--- config.mk ---
export PLATFORM = asap7
export DESIGN_NAME = minmax_track
export DESIGN_NICKNAME = d
export VERILOG_FILES = /design/src/rtl/minmax_track_pkg.sv /design/src/rtl/minmax_track_cmp.sv /design/src/rtl/minmax_track.sv
export SDC_FILE = /design/constraint.sdc
export NUM_CORES = 1
export LEC_CHECK = 0
export ABC_AREA = 1
export ABC_CLOCK_PERIOD_IN_PS = 320
export BUFFER_PORTS_ARGS = -buffer_cell BUFx2_ASAP7_75t_R
export CAP_MARGIN = 15
export CORE_MARGIN = 2.5
export CORE_UTILIZATION = 57
export CORNER = TC
export DETAILED_ROUTE_END_ITERATION = 16
export GPL_ROUTABILITY_DRIVEN = 0
export PLACE_DENSITY = 0.8
export SLEW_MARGIN = 20
export SYNTH_ARGS = -nofsm -noshare
export SYNTH_HDL_FRONTEND = slang
export SYNTH_SLANG_ARGS = --single-unit
--- constraint.sdc ---
# times in ps, capacitances in fF
create_clock -name clk -period 320 [get_ports clk]
set_clock_uncertainty 10 [all_clocks]
set_input_delay 64 -clock clk [delete_from_list [all_inputs] [get_ports clk]]
set_output_delay 64 -clock clk [all_outputs]
set_load 2 [all_outputs]
--- src/rtl/minmax_track_pkg.sv ---
// Shared types and helpers for minmax_track and the comparator family.
package minmax_track_pkg;

  typedef enum logic [1:0] {
    ST_IDLE = 2'd0,
    ST_ACC  = 2'd1,
    ST_DONE = 2'd2
  } state_t;

  function automatic int unsigned cmp_width(input int unsigned order);
    return 32'd1 << order;
  endfunction

endpackage

--- src/rtl/minmax_track_cmp.sv ---
// Hierarchical unsigned comparator: 2**LIMIT-bit leaf chunks merged MSB-first
// through a binary tree into lt/eq/gt for a W = 2**ORDER bit compare.
module cmp
  import minmax_track_pkg::*;
#(
  parameter int unsigned ORDER = 3,
  parameter int unsigned LIMIT = 0
) (
  input  logic [cmp_width(ORDER)-1:0] i_a,
  input  logic [cmp_width(ORDER)-1:0] i_b,
  output logic                        o_lt,
  output logic                        o_eq,
  output logic                        o_gt
);

  localparam int unsigned W     = cmp_width(ORDER);
  localparam int unsigned CWID  = cmp_width(LIMIT);
  localparam int unsigned NL    = W / CWID;
  localparam int unsigned NODES = 2 * NL - 1;

  // Heap layout: node p has hi child 2p+1 and lo child 2p+2; leaves start at NL-1.
  logic [NODES-1:0] w_lt;
  logic [NODES-1:0] w_eq;

  always_comb begin
    w_lt = '0;
    w_eq = '0;
    for (int unsigned k = 0; k < NL; k++) begin
      w_lt[NL-1+k] = i_a[(NL-1-k)*CWID +: CWID] <  i_b[(NL-1-k)*CWID +: CWID];
      w_eq[NL-1+k] = i_a[(NL-1-k)*CWID +: CWID] == i_b[(NL-1-k)*CWID +: CWID];
    end
    for (int unsigned j = NL - 1; j > 0; j--) begin
      w_lt[j-1] = w_lt[2*j-1] | (w_eq[2*j-1] & w_lt[2*j]);
      w_eq[j-1] = w_eq[2*j-1] & w_eq[2*j];
    end
  end

  assign o_lt = w_lt[0];
  assign o_eq = w_eq[0];
  assign o_gt = ~(w_lt[0] | w_eq[0]);

endmodule

--- src/rtl/minmax_track.sv ---
// Streaming per-window min/max tracker with first-occurrence indices and count,
// valid/ready on both sides; results are registered and held until handoff.
module minmax_track
  import minmax_track_pkg::*;
#(
  parameter int unsigned ORDER     = 3,
  parameter int unsigned LEN_ORDER = 2
) (
  input  logic                        clk,
  input  logic                        rst_n,
  input  logic                        s_valid,
  output logic                        s_ready,
  input  logic [cmp_width(ORDER)-1:0] s_data,
  input  logic                        s_last,
  output logic                        m_valid,
  input  logic                        m_ready,
  output logic [cmp_width(ORDER)-1:0] m_min,
  output logic [cmp_width(ORDER)-1:0] m_max,
  output logic [LEN_ORDER-1:0]        m_min_idx,
  output logic [LEN_ORDER-1:0]        m_max_idx,
  output logic [LEN_ORDER:0]          m_count
);

  localparam int unsigned W  = cmp_width(ORDER);
  localparam int unsigned N  = 32'd1 << LEN_ORDER;
  localparam int unsigned IW = LEN_ORDER;
  localparam int unsigned CW = LEN_ORDER + 1;

  state_t          r_state;
  state_t          w_state_nxt;
  logic            r_s_ready;
  logic            r_m_valid;
  logic [W-1:0]    r_min;
  logic [W-1:0]    r_max;
  logic [IW-1:0]   r_min_idx;
  logic [IW-1:0]   r_max_idx;
  logic [CW-1:0]   r_count;

  logic            w_accept;
  logic            w_handoff;
  logic            w_close;
  logic [CW-1:0]   w_cnt_nxt;
  logic [W-1:0]    w_min_nxt;
  logic [W-1:0]    w_max_nxt;
  logic [IW-1:0]   w_min_idx_nxt;
  logic [IW-1:0]   w_max_idx_nxt;
  logic [CW-1:0]   w_count_nxt;
  logic            w_ready_nxt;
  logic            w_valid_nxt;

  logic            w_min_lt;
  logic            w_min_eq;
  logic            w_min_gt;
  logic            w_max_lt;
  logic            w_max_eq;
  logic            w_max_gt;

  cmp #(.ORDER(ORDER)) u_cmp_min (
    .i_a  (s_data),
    .i_b  (r_min),
    .o_lt (w_min_lt),
    .o_eq (w_min_eq),
    .o_gt (w_min_gt)
  );

  cmp #(.ORDER(ORDER)) u_cmp_max (
    .i_a  (s_data),
    .i_b  (r_max),
    .o_lt (w_max_lt),
    .o_eq (w_max_eq),
    .o_gt (w_max_gt)
  );

  // Exactly one of lt/eq/gt must hold on every compare.
  a_min_onehot: assert property (@(posedge clk) disable iff (!rst_n)
    $onehot({w_min_lt, w_min_eq, w_min_gt}));
  a_max_onehot: assert property (@(posedge clk) disable iff (!rst_n)
    $onehot({w_max_lt, w_max_eq, w_max_gt}));

  assign w_accept  = s_valid & r_s_ready;
  assign w_handoff = r_m_valid & m_ready;
  assign w_cnt_nxt = (r_state == ST_IDLE) ? CW'(1) : r_count + CW'(1);
  assign w_close   = s_last | (w_cnt_nxt == CW'(N));

  always_ff @(posedge clk or negedge rst_n) begin
    if (!rst_n) begin
      r_state <= ST_IDLE;
    end else begin
      r_state <= w_state_nxt;
    end
  end

  always_comb begin
    w_state_nxt = r_state;
    case (r_state)
      ST_IDLE: if (w_accept)             w_state_nxt = w_close ? ST_DONE : ST_ACC;
      ST_ACC:  if (w_accept && w_close)  w_state_nxt = ST_DONE;
      ST_DONE: if (w_handoff)            w_state_nxt = ST_IDLE;
      default:                           w_state_nxt = ST_IDLE;
    endcase
  end

  always_comb begin
    w_min_nxt     = r_min;
    w_max_nxt     = r_max;
    w_min_idx_nxt = r_min_idx;
    w_max_idx_nxt = r_max_idx;
    w_count_nxt   = r_count;
    if (w_accept) begin
      if (r_state == ST_IDLE) begin
        w_min_nxt     = s_data;
        w_max_nxt     = s_data;
        w_min_idx_nxt = '0;
        w_max_idx_nxt = '0;
        w_count_nxt   = w_cnt_nxt;
      end else if (r_state == ST_ACC) begin
        // Strict compares only, so ties keep the earliest index.
        if (w_min_lt) begin
          w_min_nxt     = s_data;
          w_min_idx_nxt = r_count[IW-1:0];
        end
        if (w_max_gt) begin
          w_max_nxt     = s_data;
          w_max_idx_nxt = r_count[IW-1:0];
        end
        w_count_nxt = w_cnt_nxt;
      end
    end
    w_ready_nxt = (w_state_nxt != ST_DONE);
    w_valid_nxt = (w_state_nxt == ST_DONE);
  end

  always_ff @(posedge clk or negedge rst_n) begin
    if (!rst_n) begin
      r_s_ready <= 1'b0;
      r_m_valid <= 1'b0;
      r_min     <= '0;
      r_max     <= '0;
      r_min_idx <= '0;
      r_max_idx <= '0;
      r_count   <= '0;
    end else begin
      r_s_ready <= w_ready_nxt;
      r_m_valid <= w_valid_nxt;
      r_min     <= w_min_nxt;
      r_max     <= w_max_nxt;
      r_min_idx <= w_min_idx_nxt;
      r_max_idx <= w_max_idx_nxt;
      r_count   <= w_count_nxt;
    end
  end

  assign s_ready   = r_s_ready;
  assign m_valid   = r_m_valid;
  assign m_min     = r_min;
  assign m_max     = r_max;
  assign m_min_idx = r_min_idx;
  assign m_max_idx = r_max_idx;
  assign m_count   = r_count;

endmodule

Yosys cells after proc, flatten, opt, wreduce, memory -nomap -nowiden --
Index checks and enable logic that the tools add are counted.
Operators by class: $add $sub $neg 1, multipliers 0, div/mod/pow operators 0, magnitude comparators 16, equality and inequality tests 21, shift operators 0, mux-type cells 20, bitwise operators 43, reductions and logical operators 7
Operator list (number):
- 2-to-1 mux 8 bit | 6
- bitwise AND 1 bit | 27
- 2-to-1 mux 2 bit | 10
- less-than comparator 1 bit | 16
- bitwise OR 1 bit | 16
- == test 1 bit | 15
- 2-to-1 mux 3 bit | 3
- one-hot mux 2 bit (3 select lines) | 1
- AND reduction 3 bit | 2
- == test 2 bit, second input constant | 2
- inequality test 2 bit, second input constant | 2
- nonzero test 2 bit | 2
- adder 3 x 1 -> 3 bit, second input constant | 1
- == test 3 bit, second input constant | 1
- == test 2 x 1 -> 1 bit, second input constant | 1
- logical NOT 2 bit | 1
- AND reduction 2 bit | 1
- logical AND 1 bit | 1
Storage, ports and cells: bits in registers 27, bits in latches 0, bits in writable memories 0, ROM bits 0, input port bits 13, output and inout port bits 25, logic and storage cells 116, memories 0

Logic depth before layout (Yosys ltp) --
Gate-level depths: netlist of run 1.
depth after elaboration 11, depth in mapped cells 11, mapped depth without buffers 9

Cells and area by module --
From an unflattened synthesis of run 1, not the netlist that was laid out.
Unflattened totals: cell total of the unflattened synthesis 249, area, all modules 30.341 sq um
Modules (own cells, without submodules):
- minmax_track | times used 1, cells an instance 163, area each 21.360 sq um, seq. area each 9.856 sq um
- cmp | times used 2, cells an instance 43, area each 4.491 sq um, seq. area each 0.000 sq um

Worst setup path after synthesis of run 1 --
No wires, ideal clock.
path type register -> register, start point register r_max[7], in the netlist m_max[7], end point register r_max[0], in the netlist m_max[0], library setup time 23.4 ps, data arrival time 237.2 ps, data required time 286.6 ps, path slack 49.5 ps, stages on the path, launching flop included 10, path buffers 1, clock period less this slack 270.5 ps, path through DFFASRHQNx1 XOR2x1 NAND2x1 NOR2x2 INVx1 OAI21x1 AOI21x1 BUFx6f NAND2x1 NAND2x2
Between the ends: cells in the longest elaborated chain, start to end 8, elaborated cells on any way between the ends 14, those cells by class 1 x order compare; 2 x eq/ne; 10 x bitwise; 1 x reduce/logical
RTL lines:
- start: declaration | line minmax_track.sv:34 | logic [W-1:0] r_max;
- start signal: assignment | line minmax_track.sv:146 | r_max <= w_max_nxt;
- == test 1 bit | line minmax_track_cmp.sv:30 | w_eq[NL-1+k] = i_a[(NL-1-k)*CWID +: CWID] == i_b[(NL-1-k)*CWID +: CWID];
- bitwise AND 1 bit (on tied branches) | line minmax_track_cmp.sv:33, minmax_track_cmp.sv:34
- bitwise OR 1 bit (tied with other cells) | line minmax_track_cmp.sv:33 | w_lt[j-1] = w_lt[2*j-1] | (w_eq[2*j-1] & w_lt[2*j]);
- bitwise OR 1 bit / bitwise AND 1 bit (equally long branches) | line minmax_track_cmp.sv:33
- bitwise OR 1 bit | line minmax_track_cmp.sv:33
- bitwise OR 1 bit (*) | line minmax_track_cmp.sv:40 | assign o_gt = ~(w_lt[0] | w_eq[0]);
- inequality test 2 bit (no source line) (*)
- AND reduction 3 bit (no source line) (*)
Mark *: on every way between the ends. The rest lies on a longest branch, timed or not. A chain may end at the register's enable or synchronous reset.

Final worst setup path of run 1 --
start point register r_max[7], in the netlist m_max[7], end point register r_max[2], in the netlist m_max[2]
The elaborated chain is that of the path after synthesis.

==> results of run 1 <==
final timing paths:
path / endpoint / depth (start not counted) / start / slack, ps
setup / recovery: m_max[2] / 9 / m_max[7] / 23
hold / removal: m_count[0] / 1 / rst_n / 11
setup reg to reg: m_max[2] / 9 / m_max[7] / 23
hold reg to reg: m_min_idx[1] / 3 / m_min_idx[1] / 55
max in group asynchronous: m_min[6] / 1 / rst_n / 258
min in group clk: m_min[0] / 3 / s_data[0] / 25
final cells by class:
type                       count  area, µm²
tap                           50       1.46
fill                         294       13.8
clock buffer                   3      0.219
sequential                    26       9.86
tie                           26       1.14
multi-input combinational    141       16.0
clock inverter                 1     0.0729
inverter                      42       2.04
timing repair buffer          44       3.54
metal layers:
metal / track usage, % / vias to the layer above / part of all wire [%]
M1: - / 769 / -
M7: 0 / - / 0
M4: 2.13 / 23 / 13
M3: 9.36 / 112 / 49
M2: 9.76 / 1090 / 35
M5: 1.00 / 0 / 2.7
M6: 0 / 0 / 0
worst reg2reg max path: cells and delay by family (launching register included):
kind | cells | stage delay, ps
AO/OA/AOI/OAI | 2 | 35
XOR/XNOR | 1 | 35
buffers and inverters | 2 | 43
flip-flops | 1 | 93
AND/OR/NAND/NOR | 4 | 66
cell usage in the layout, fill, tap and decap left out, drive strengths merged:
| cell type | count |
|---|---|
| DFFASRHQN | 26 |
| NOR2 | 17 |
| OA21 | 3 |
| AO32 | 1 |
| OAI21 | 30 |
| OAI22 | 2 |
| OA211 | 1 |
| AOI21 | 9 |
| AND2 | 7 |
| XOR2 | 4 |
| AO21 | 4 |
| TIEHI | 26 |
| AND3 | 1 |
| NAND3 | 10 |
| XNOR2 | 2 |
| AOI22 | 1 |
| INV | 43 |
| NAND2 | 49 |
| BUF | 47 |
registers in the layout, summed over array words and instances, names as in the netlist:
register,cells
m_min_idx,2
r_state,1
m_count,3
m_min,8
m_max,8
m_valid,1
m_max_idx,2
s_ready,1
cells in the mapped netlist:
cell type / count
BUFx3: 1
INVx2: 10
OAI21x1: 30
BUFx12f: 1
XNOR2x2: 1
OAI22x1: 2
OA21x2: 3
NOR2x2: 1
AOI21x1: 9
AND2x2: 7
AOI22x1: 1
XOR2x1: 4
NAND2x2: 16
AND3x1: 1
NOR2x1: 16
OA211x2: 1
INVx1: 30
INVx3: 2
BUFx4f: 1
DFFASRHQNx1: 26
BUFx2: 3
AO32x1: 1
NAND2x1: 33
NAND3x1: 10
XNOR2x1: 1
TIEHIx1: 1
BUFx6f: 7
AO21x1: 4
power breakdown:
| part | internal, mW | total, mW | switching, mW | leakage [nW] |
|---|---|---|---|---|
| Clock | 0.0112 | 0.0421 | 0.0309 | 0.281 |
| Combinational | 0.178 | 0.453 | 0.276 | 16.8 |
| Sequential | 0.154 | 0.199 | 0.0454 | 4.37 |
cell families after synthesis:
family	count (synthesis)	synth area share (%)
and+or+nand+nor	84	30.6
buffers and inverters	55	12.6
AOI/OAI and AO/OA	51	19.8
DFF	26	33.3
xor gates and xnor gates	6	3.49
other	1	0.148
per-stage QoR:
step / instance area, µm² / std cells / util (%) / hold WS, ps
after CTS: 34.3 / 333 / 71.3 / 11.7
after global placement: 34.0 / 329 / 70.7 / 56.0
final: 34.3 / 333 / 71.3 / 10.6
after global routing: 34.3 / 333 / 71.3 / 11.9
after detailed placement: 34.0 / 329 / 70.7 / 57.5
after floorplan: 30.7 / 248 / - / 32.8
==> run_results.csv, run 1 <==
group,metric,value,unit
status,status,"complete, no violations",
logic_synthesis,syn_inst,223,
clock_network,htree_levels,1,
power_and_ir_drop,powerDensity,20200,nW/µm²
placement,place_ws,12.5,ps
die,ios,38,
route,drcViolationCount,0,
logic_synthesis,syn_area_per_cell,0.133,µm²
route,vias,1994,
clock_network,cts_setup_buffers,0,
job,maxCapViolations,0,
logic_synthesis,synth-warning-count,1,
die,rows,25,
power_and_ir_drop,vdd_drop_max,4.78,mV
finish,area_growth_syn_to_layout,15.8,%
die,fp.coreArea,48.1,µm²
critical_path,critPathSlowestCell,"DFFASRHQNx1",
logic_synthesis,ys_ff_latch,26,
logic_synthesis,synth_area,29.6,µm²
critical_path,end_kind,"register",
route,wl,553,µm
sta,setup_viol,0,
finish,fin_nets,297,
clock_network,cts_tree,"done",
logic_synthesis,yosys.area.top_type,"DFFASRHQNx1",
logic_synthesis,ys_seq_area_share,33.3,%
route,m3_length,270,µm
sta,tns,0,ps
clock_network,clock_latency,52,ps
sta,relSlewSlack,62.4,%
clock_network,cts.clk_slew.worst_paths,47,ps
global_route,grt_usage,4.60,%
critical_path,cpMostUsedCell,"NAND2x1",
power_and_ir_drop,finalPower,0.695,mW
sta,finalHoldViolCount,0,
sta,fin_ws,22.5,ps
critical_path,path_max_fanout,8,
route,ant_nets,0,
die,start_util,61.6,%
sta,fin_crit,297,ps
logic_synthesis,yosys-top-cells-area,"DFFASRHQNx1 33%, OAI21x1 12%, NAND2x1 9.7%",
logic_synthesis,synth.top_cell.area_share,33.3,%
sta,drv_slew,0,
critical_path,path_class,"register to register",
global_route,grt_pass1_vias,1824,
critical_path,cp_cell_sequence,"XOR2x1, NAND2x1, NOR2x2, INVx1, OAI21x1, AOI21x1, BUFx6f, NAND2x1, NAND2x2",
global_route,grt-ovfl-total,0,
clock_network,ctsResizeCount,0,
finish,antenna_cells,0,
placement,hpwl,448,µm
logic_synthesis,yosysUniqueCellTypes,28,
finish,drive_above_1_share,31.4,%
critical_path,cp_num_buf_inv,2,
clock_network,root_buffer,"BUFx2",
route,drtIter0Drc,40,
route,wl_m2,195,µm
route,viasPerCell,5.99,
sta,fmax,3.36,GHz
critical_path,crit_family,"flip-flops",
sta,finalCritPeriodShare,93.0,%
die,die_height,12.2,µm
die,dieWidth,12.2,µm
placement,port_buffers,37,
route,dr.pass1.iters,2,
global_route,grt_pass1_wl,892,µm
worst_hold_path,min_path_type,"input pin to asynchronous set/reset pin",
route,routed-wl-m4,70,µm
sta,worstMarginPinSlew,120,ps
global_route,grt_start_max_net_pins,27,
critical_path,startpoint_type,"register",
clock_network,clk_path_buf_depth,2,
clock_network,cts.sinks,26,
die,die_area,149,µm²
critical_path,crit_arrival,323,ps
power_and_ir_drop,p_leak,21.5,nW
critical_path,cp.required,346,ps
critical_path,max_stage_delay,93,ps
route,wl_per_cell,1.66,µm
clock_network,postCtsHoldBufs,0,
clock_network,cts_buffers,3,
sta,rsz0062_at_grt,"no",
(Power assumes the default switching activity.)
==> run 2, diff against run 1 <==
Settings changed: CORE_MARGIN 2.5 to not set, CORE_UTILIZATION 57 to 35, PLACE_DENSITY 0.8 to 0.54.
==> run_results.csv, run 2 (same netlist as run 1, synthesis figures left out) <==
group,metric,value,unit
route,m3_length,252,µm
clock_network,clk_path_buf_depth,2,
clock_network,root_buffer,"BUFx2",
critical_path,path_max_fanout,10,
clock_network,cts.clk_slew.worst_paths,43,ps
finish,antenna_cells,0,
finish,final-seq-area,9.86,µm²
critical_path,cp.required,344,ps
global_route,grt_start_max_net_pins,27,
critical_path,max_stage_delay,93,ps
critical_path,path_class,"register to register",
status,status,"complete, no violations",
clock_network,cts_tree,"done",
finish,finalNonFillerCells,351,
finish,nFillCells,463,
power_and_ir_drop,finalPower,0.691,mW
clock_network,cts.sinks,26,
route,routed-wl-m4,36,µm
critical_path,crit_arrival,311,ps
die,rows,33,
finish,fin_nets,300,
critical_path,end_kind,"register",
job,maxCapViolations,0,
clock_network,postCtsHoldBufs,0,
sta,setup_viol,0,
sta,fmax,3.49,GHz
finish,final_area,34.8,µm²
finish,multi_input_area,16.0,µm²
global_route,grt_pass1_vias,1903,
route,drtIter0Drc,22,
placement,dp.cells,348,
route,ant_nets,0,
die,fp.coreArea,81.3,µm²
route,dr.pass1.iters,2,
power_and_ir_drop,powerDensity,19900,nW/µm²
die,dieWidth,11.2,µm
sta,timing.hold.ws,14.1,ps
global_route,grt_pass1_wl,897,µm
finish,area_growth_syn_to_layout,17.4,%
route,vias,1941,
sta,tns,0,ps
die,start_util,36.4,%
sta,drv_slew,0,
global_route,grt-ovfl-total,0,
route,drcViolationCount,0,
placement,place_ws,21.1,ps
finish,final_cell_mix,"40 x BUFx2, 33 x NAND2x1, 30 x INVx1, 30 x OAI21x1",
power_and_ir_drop,p_leak,21.4,nW
critical_path,cpMostUsedCell,"NAND2x1",
sta,finalCritPeriodShare,89.6,%
placement,hpwl,432,µm
sta,rsz0062_at_grt,"no",
power_and_ir_drop,vdd_drop_max,3.36,mV
critical_path,critPathSlowestCell,"DFFASRHQNx1",
route,wl_per_cell,1.54,µm
die,die_height,11.2,µm
finish,post-route-util,42.8,%
clock_network,htree_levels,1,
finish,final_common_cell,"BUFx2",
sta,worstMarginPinSlew,118,ps
finish,drive_above_1_share,31.9,%
sta,relSlewSlack,63.2,%
placement,placed_area,34.6,µm²
global_route,grt_usage,5.62,%
critical_path,startpoint_type,"register",
worst_hold_path,min_path_type,"input pin to asynchronous set/reset pin",
sta,fin_crit,287,ps
placement,port_buffers,37,
clock_network,cts_setup_buffers,0,
clock_network,clock_latency,51,ps
route,wl,541,µm
sta,fin_ws,33.2,ps
clock_network,ctsResizeCount,0,
critical_path,cp_cell_sequence,"XOR2x1, NAND2x1, NOR2x2, INVx1, OAI21x1, AOI21x1, BUFx6f, NAND2x1, NAND2x2",
die,ios,38,
route,wl_m2,231,µm
clock_network,cts_buffers,3,
sta,finalHoldViolCount,0,
route,viasPerCell,5.53,
die,die_area,125,µm²
run 2: final cells by class:
cell class | count | share of cell area [%]
tie | 26 | 3.27
tap | 66 | 5.53
clock buffer | 3 | 0.629
inverter | 42 | 5.87
timing repair buffer | 47 | 10.4
sequential | 26 | 28.3
multi-input combinational | 141 | 45.9
run 2: routing by layer:
| layer | up-vias | GRT usage, % | share of wire, % |
|---|---|---|---|
| M7 | - | 0 | 0 |
| M6 | 0 | 0 | 0 |
| M5 | 0 | 1.79 | 3.7 |
| M4 | 23 | 1.53 | 6.7 |
| M3 | 88 | 10.9 | 47 |
| M2 | 1059 | 13.2 | 43 |
| M1 | 771 | - | - |
run 2: path summary, 6_finish.rpt:
path / start / to / slack [ps] / cells after the start
setup / recovery: m_max[7] / m_max[3] / 33 / 9
hold / removal: rst_n / m_max[5] / 14 / 1
setup reg to reg: m_max[7] / m_max[3] / 33 / 9
hold reg to reg: m_min_idx[1] / m_min_idx[1] / 54 / 3
max in group asynchronous: rst_n / m_max_idx[1] / 257 / 1
min in group clk: s_data[0] / m_max[0] / 29 / 3
run 2: report_power, final:
part           switching, mW  total, mW  leakage, nW  internal, mW
sequential            0.0452      0.199         4.37         0.154
combinational          0.275      0.454         16.8         0.179
clock                 0.0280     0.0379        0.205       0.00987
run 2: worst max-delay path: cells and delay by family, from the launching register on:
kind | cells | cell delay, ps
buffers and inverters | 2 | 39
DFF | 1 | 93
AOI/OAI and AO/OA | 2 | 26
and+or+nand+nor | 4 | 65
xor gates and xnor gates | 1 | 35
==> run 3, diff against run 2 <==
Settings changed: ABC_AREA 1 to not set, PLACE_DENSITY 0.54 to 0.52.
==> run_results.csv, run 3 <==
group,metric,value,unit
status,status,"complete, no violations",
clock_network,ctsResizeCount,0,
global_route,grt-ovfl-total,0,
logic_synthesis,yosys.cell_count.top_type,"INVx1",
placement,port_buffers,37,
logic_synthesis,synth_area,29.1,µm²
die,start_util,36.0,%
route,drtIter0Drc,80,
logic_synthesis,synthArstFlopShare,100,%
power_and_ir_drop,pwr-share-seq,29.4,%
critical_path,cp.required,354,ps
power_and_ir_drop,clkPwrFrac,6.0,%
route,wl,661,µm
clock_network,cts_setup_buffers,0,
critical_path,end_kind,"register",
logic_synthesis,synth_compound_area_share,26.8,%
sta,tns,0,ps
clock_network,cts.clk_slew.worst_paths,50,ps
critical_path,cp_num_buf_inv,1,
job,maxCapViolations,0,
power_and_ir_drop,vdd_drop_max,3.52,mV
route,ant_nets,0,
power_and_ir_drop,powerDensity,21100,nW/µm²
global_route,grt_start_max_net_pins,27,
logic_synthesis,synth.top_cell.area_share,33.9,%
sta,finalHoldViolCount,0,
die,rows,33,
placement,hpwl,480,µm
critical_path,cp_cell_sequence,"INVx4, OR3x2, OR3x1, OAI21x1, AO21x2",
logic_synthesis,yosys-top-cells-area,"DFFASRHQNx1 34%, OR4x1 7.4%, AOI221x1 6.3%",
route,viasPerCell,6.44,
critical_path,rr_endpoint,"m_min[7]",
logic_synthesis,synth_comb_area_leader,"compound AO/OA/AOI/OAI gates",
logic_synthesis,ys_ff_latch,26,
critical_path,max_stage_delay,78,ps
logic_synthesis,yosys.area.top_type,"DFFASRHQNx1",
worst_hold_path,min_path_type,"input pin to asynchronous set/reset pin",
critical_path,crit_path_end,"m_min[7]",
logic_synthesis,synth_xor_area_share,2.86,%
route,vias,2229,
finish,final_cell_mix,"40 x BUFx2, 33 x INVx1, 26 x DFFASRHQNx1, 26 x TIEHIx1, 21 x OR4x1",
sta,drv_slew,0,
route,drcViolationCount,0,
global_route,grt_pass1_wl,1.03,mm
clock_network,cts_tree,"done",
clock_network,root_buffer,"BUFx2",
critical_path,startpoint_type,"register",
die,die_height,11.1,µm
critical_path,crit_arrival,326,ps
die,ios,38,
logic_synthesis,syn_area_per_cell,0.130,µm²
finish,drive_above_1_share,37.5,%
sta,finalCritPeriodShare,91.3,%
clock_network,htree_levels,1,
critical_path,r2r-start,"m_valid",
die,dieWidth,11.1,µm
logic_synthesis,yosysUniqueCellTypes,36,
logic_synthesis,yosys-top-cells-count,"33 x INVx1, 26 x DFFASRHQNx1, 21 x OR4x1, 20 x AND3x1, 17 x AO21x1",
sta,rsz0062_at_grt,"no",
critical_path,rr_worst_depth,5,
logic_synthesis,ys_seq_area_share,33.9,%
critical_path,path_class,"register to register",
finish,finalNonFillerCells,346,
logic_synthesis,synthSimpleGateAreaFrac,23.8,%
clock_network,cts.sinks,26,
power_and_ir_drop,power.switching,0.321,mW
route,wl_per_cell,1.91,µm
sta,fin_crit,292,ps
die,fp.coreArea,80.8,µm²
route,dr.pass1.iters,4,
sta,fmax,3.42,GHz
die,die_area,124,µm²
finish,antenna_cells,0,
placement,dp.cells,342,
clock_network,postCtsHoldBufs,0,
logic_synthesis,synth_flop_cell,"DFFASRHQNx1",
power_and_ir_drop,power.internal,0.403,mW
sta,worstMarginPinSlew,124,ps
sta,relSlewSlack,61.4,%
critical_path,path_max_fanout,11,
logic_synthesis,syn_inst,224,
critical_path,crit_cells,5,
sta,setup_viol,0,
global_route,grt_usage,6.44,%
finish,area_growth_syn_to_layout,17.8,%
power_and_ir_drop,pwr-share-comb,64.6,%
critical_path,startpoint,"m_valid",
power_and_ir_drop,p_leak,22.0,nW
critical_path,critPathSlowestCell,"DFFASRHQNx1",
clock_network,cts_buffers,3,
logic_synthesis,synthAdderAreaFrac,1.80,%
finish,final_common_cell,"BUFx2",
critical_path,r2r_slack,28,ps
power_and_ir_drop,swShare,44.3,%
global_route,grt_pass1_vias,2117,
clock_network,clk_path_buf_depth,2,
finish,fin_nets,294,
power_and_ir_drop,finalPower,0.724,mW
logic_synthesis,synth-warning-count,1,
critical_path,crit_family,"simple AND/OR/NAND/NOR gates",
clock_network,clock_latency,53,ps
[run 3: cell count changes after synthesis, moves of 10 or more]
| cell | before | now |
|---|---|---|
| OA211x2 | 1 | 12 |
| AND3x1 | 1 | 20 |
| NAND2x1 | 33 | 5 |
| OAI21x1 | 30 | 4 |
| NAND2x2 | 16 | 0 |
| NOR2x1 | 16 | 1 |
| AO21x1 | 4 | 17 |
| INVx2 | 10 | 0 |
| OR4x1 | 0 | 21 |
[run 3: cell families after synthesis]
| logic type | after synthesis |
|---|---|
| xor gates and xnor gates | 5 |
| other | 1 |
| and+or+nand+nor | 72 |
| buffers and inverters | 52 |
| DFF | 26 |
| AOI/OAI and AO/OA | 64 |
| adders and majority gates | 4 |
[run 3: layer usage]
metal / routed length [µm] / track usage (%) / vias up
M1: - / - / 883
M2: 280 / 15.1 / 1234
M3: 324 / 13.0 / 92
M4: 42 / 1.63 / 20
M5: 14 / 1.46 / 0
M6: 0 / 0 / 0
M7: 0 / 0 / -
[run 3: how the worst min path moves through the flow]
stage | from | endpoint | cells past startpoint
floorplan | rst_n | m_count[0] | 0
global placement | m_count[1] | m_count[2] | 2
detailed placement | m_count[1] | m_count[2] | 2
CTS | rst_n | m_max_idx[1] | 1
global route | rst_n | m_max_idx[1] | 1
finish | rst_n | m_max_idx[1] | 1
[run 3: stage by stage]
stage	utilization, %	cell area (µm²)	setup slack [ps]	hold WS [ps]
2_1_floorplan	-	30.2	40.2	32.8
3_3_place_gp	42.0	34.0	12.0	64.0
3_5_place_dp	42.0	34.0	9.01	63.5
4_1_cts	42.4	34.3	27.1	12.4
5_1_grt	42.4	34.3	18.4	14.0
6_report	42.4	34.3	27.9	12.4
[run 3: layout make-up]
cell class              count  area, µm²
multi-input cells         145       16.1
well taps                  66       1.92
inverters                  34       1.53
fillers                   457       46.6
repair buffers             45       3.46
flip-flops and latches     26       9.86
clock inverters             1     0.0729
tie cells                  26       1.14
clock buffers               3      0.219
[run 3: power groups by stage]
stage / combinational [mW] / sequential, mW / clock [mW]
CTS: 0.472 / 0.213 / 0.0449
detailed placement: 0.470 / 0.217 / 0
global route: 0.493 / 0.218 / 0.0468
finish: 0.468 / 0.213 / 0.0432
floorplan: 0.387 / 0.208 / 0
global placement: 0.471 / 0.217 / 0
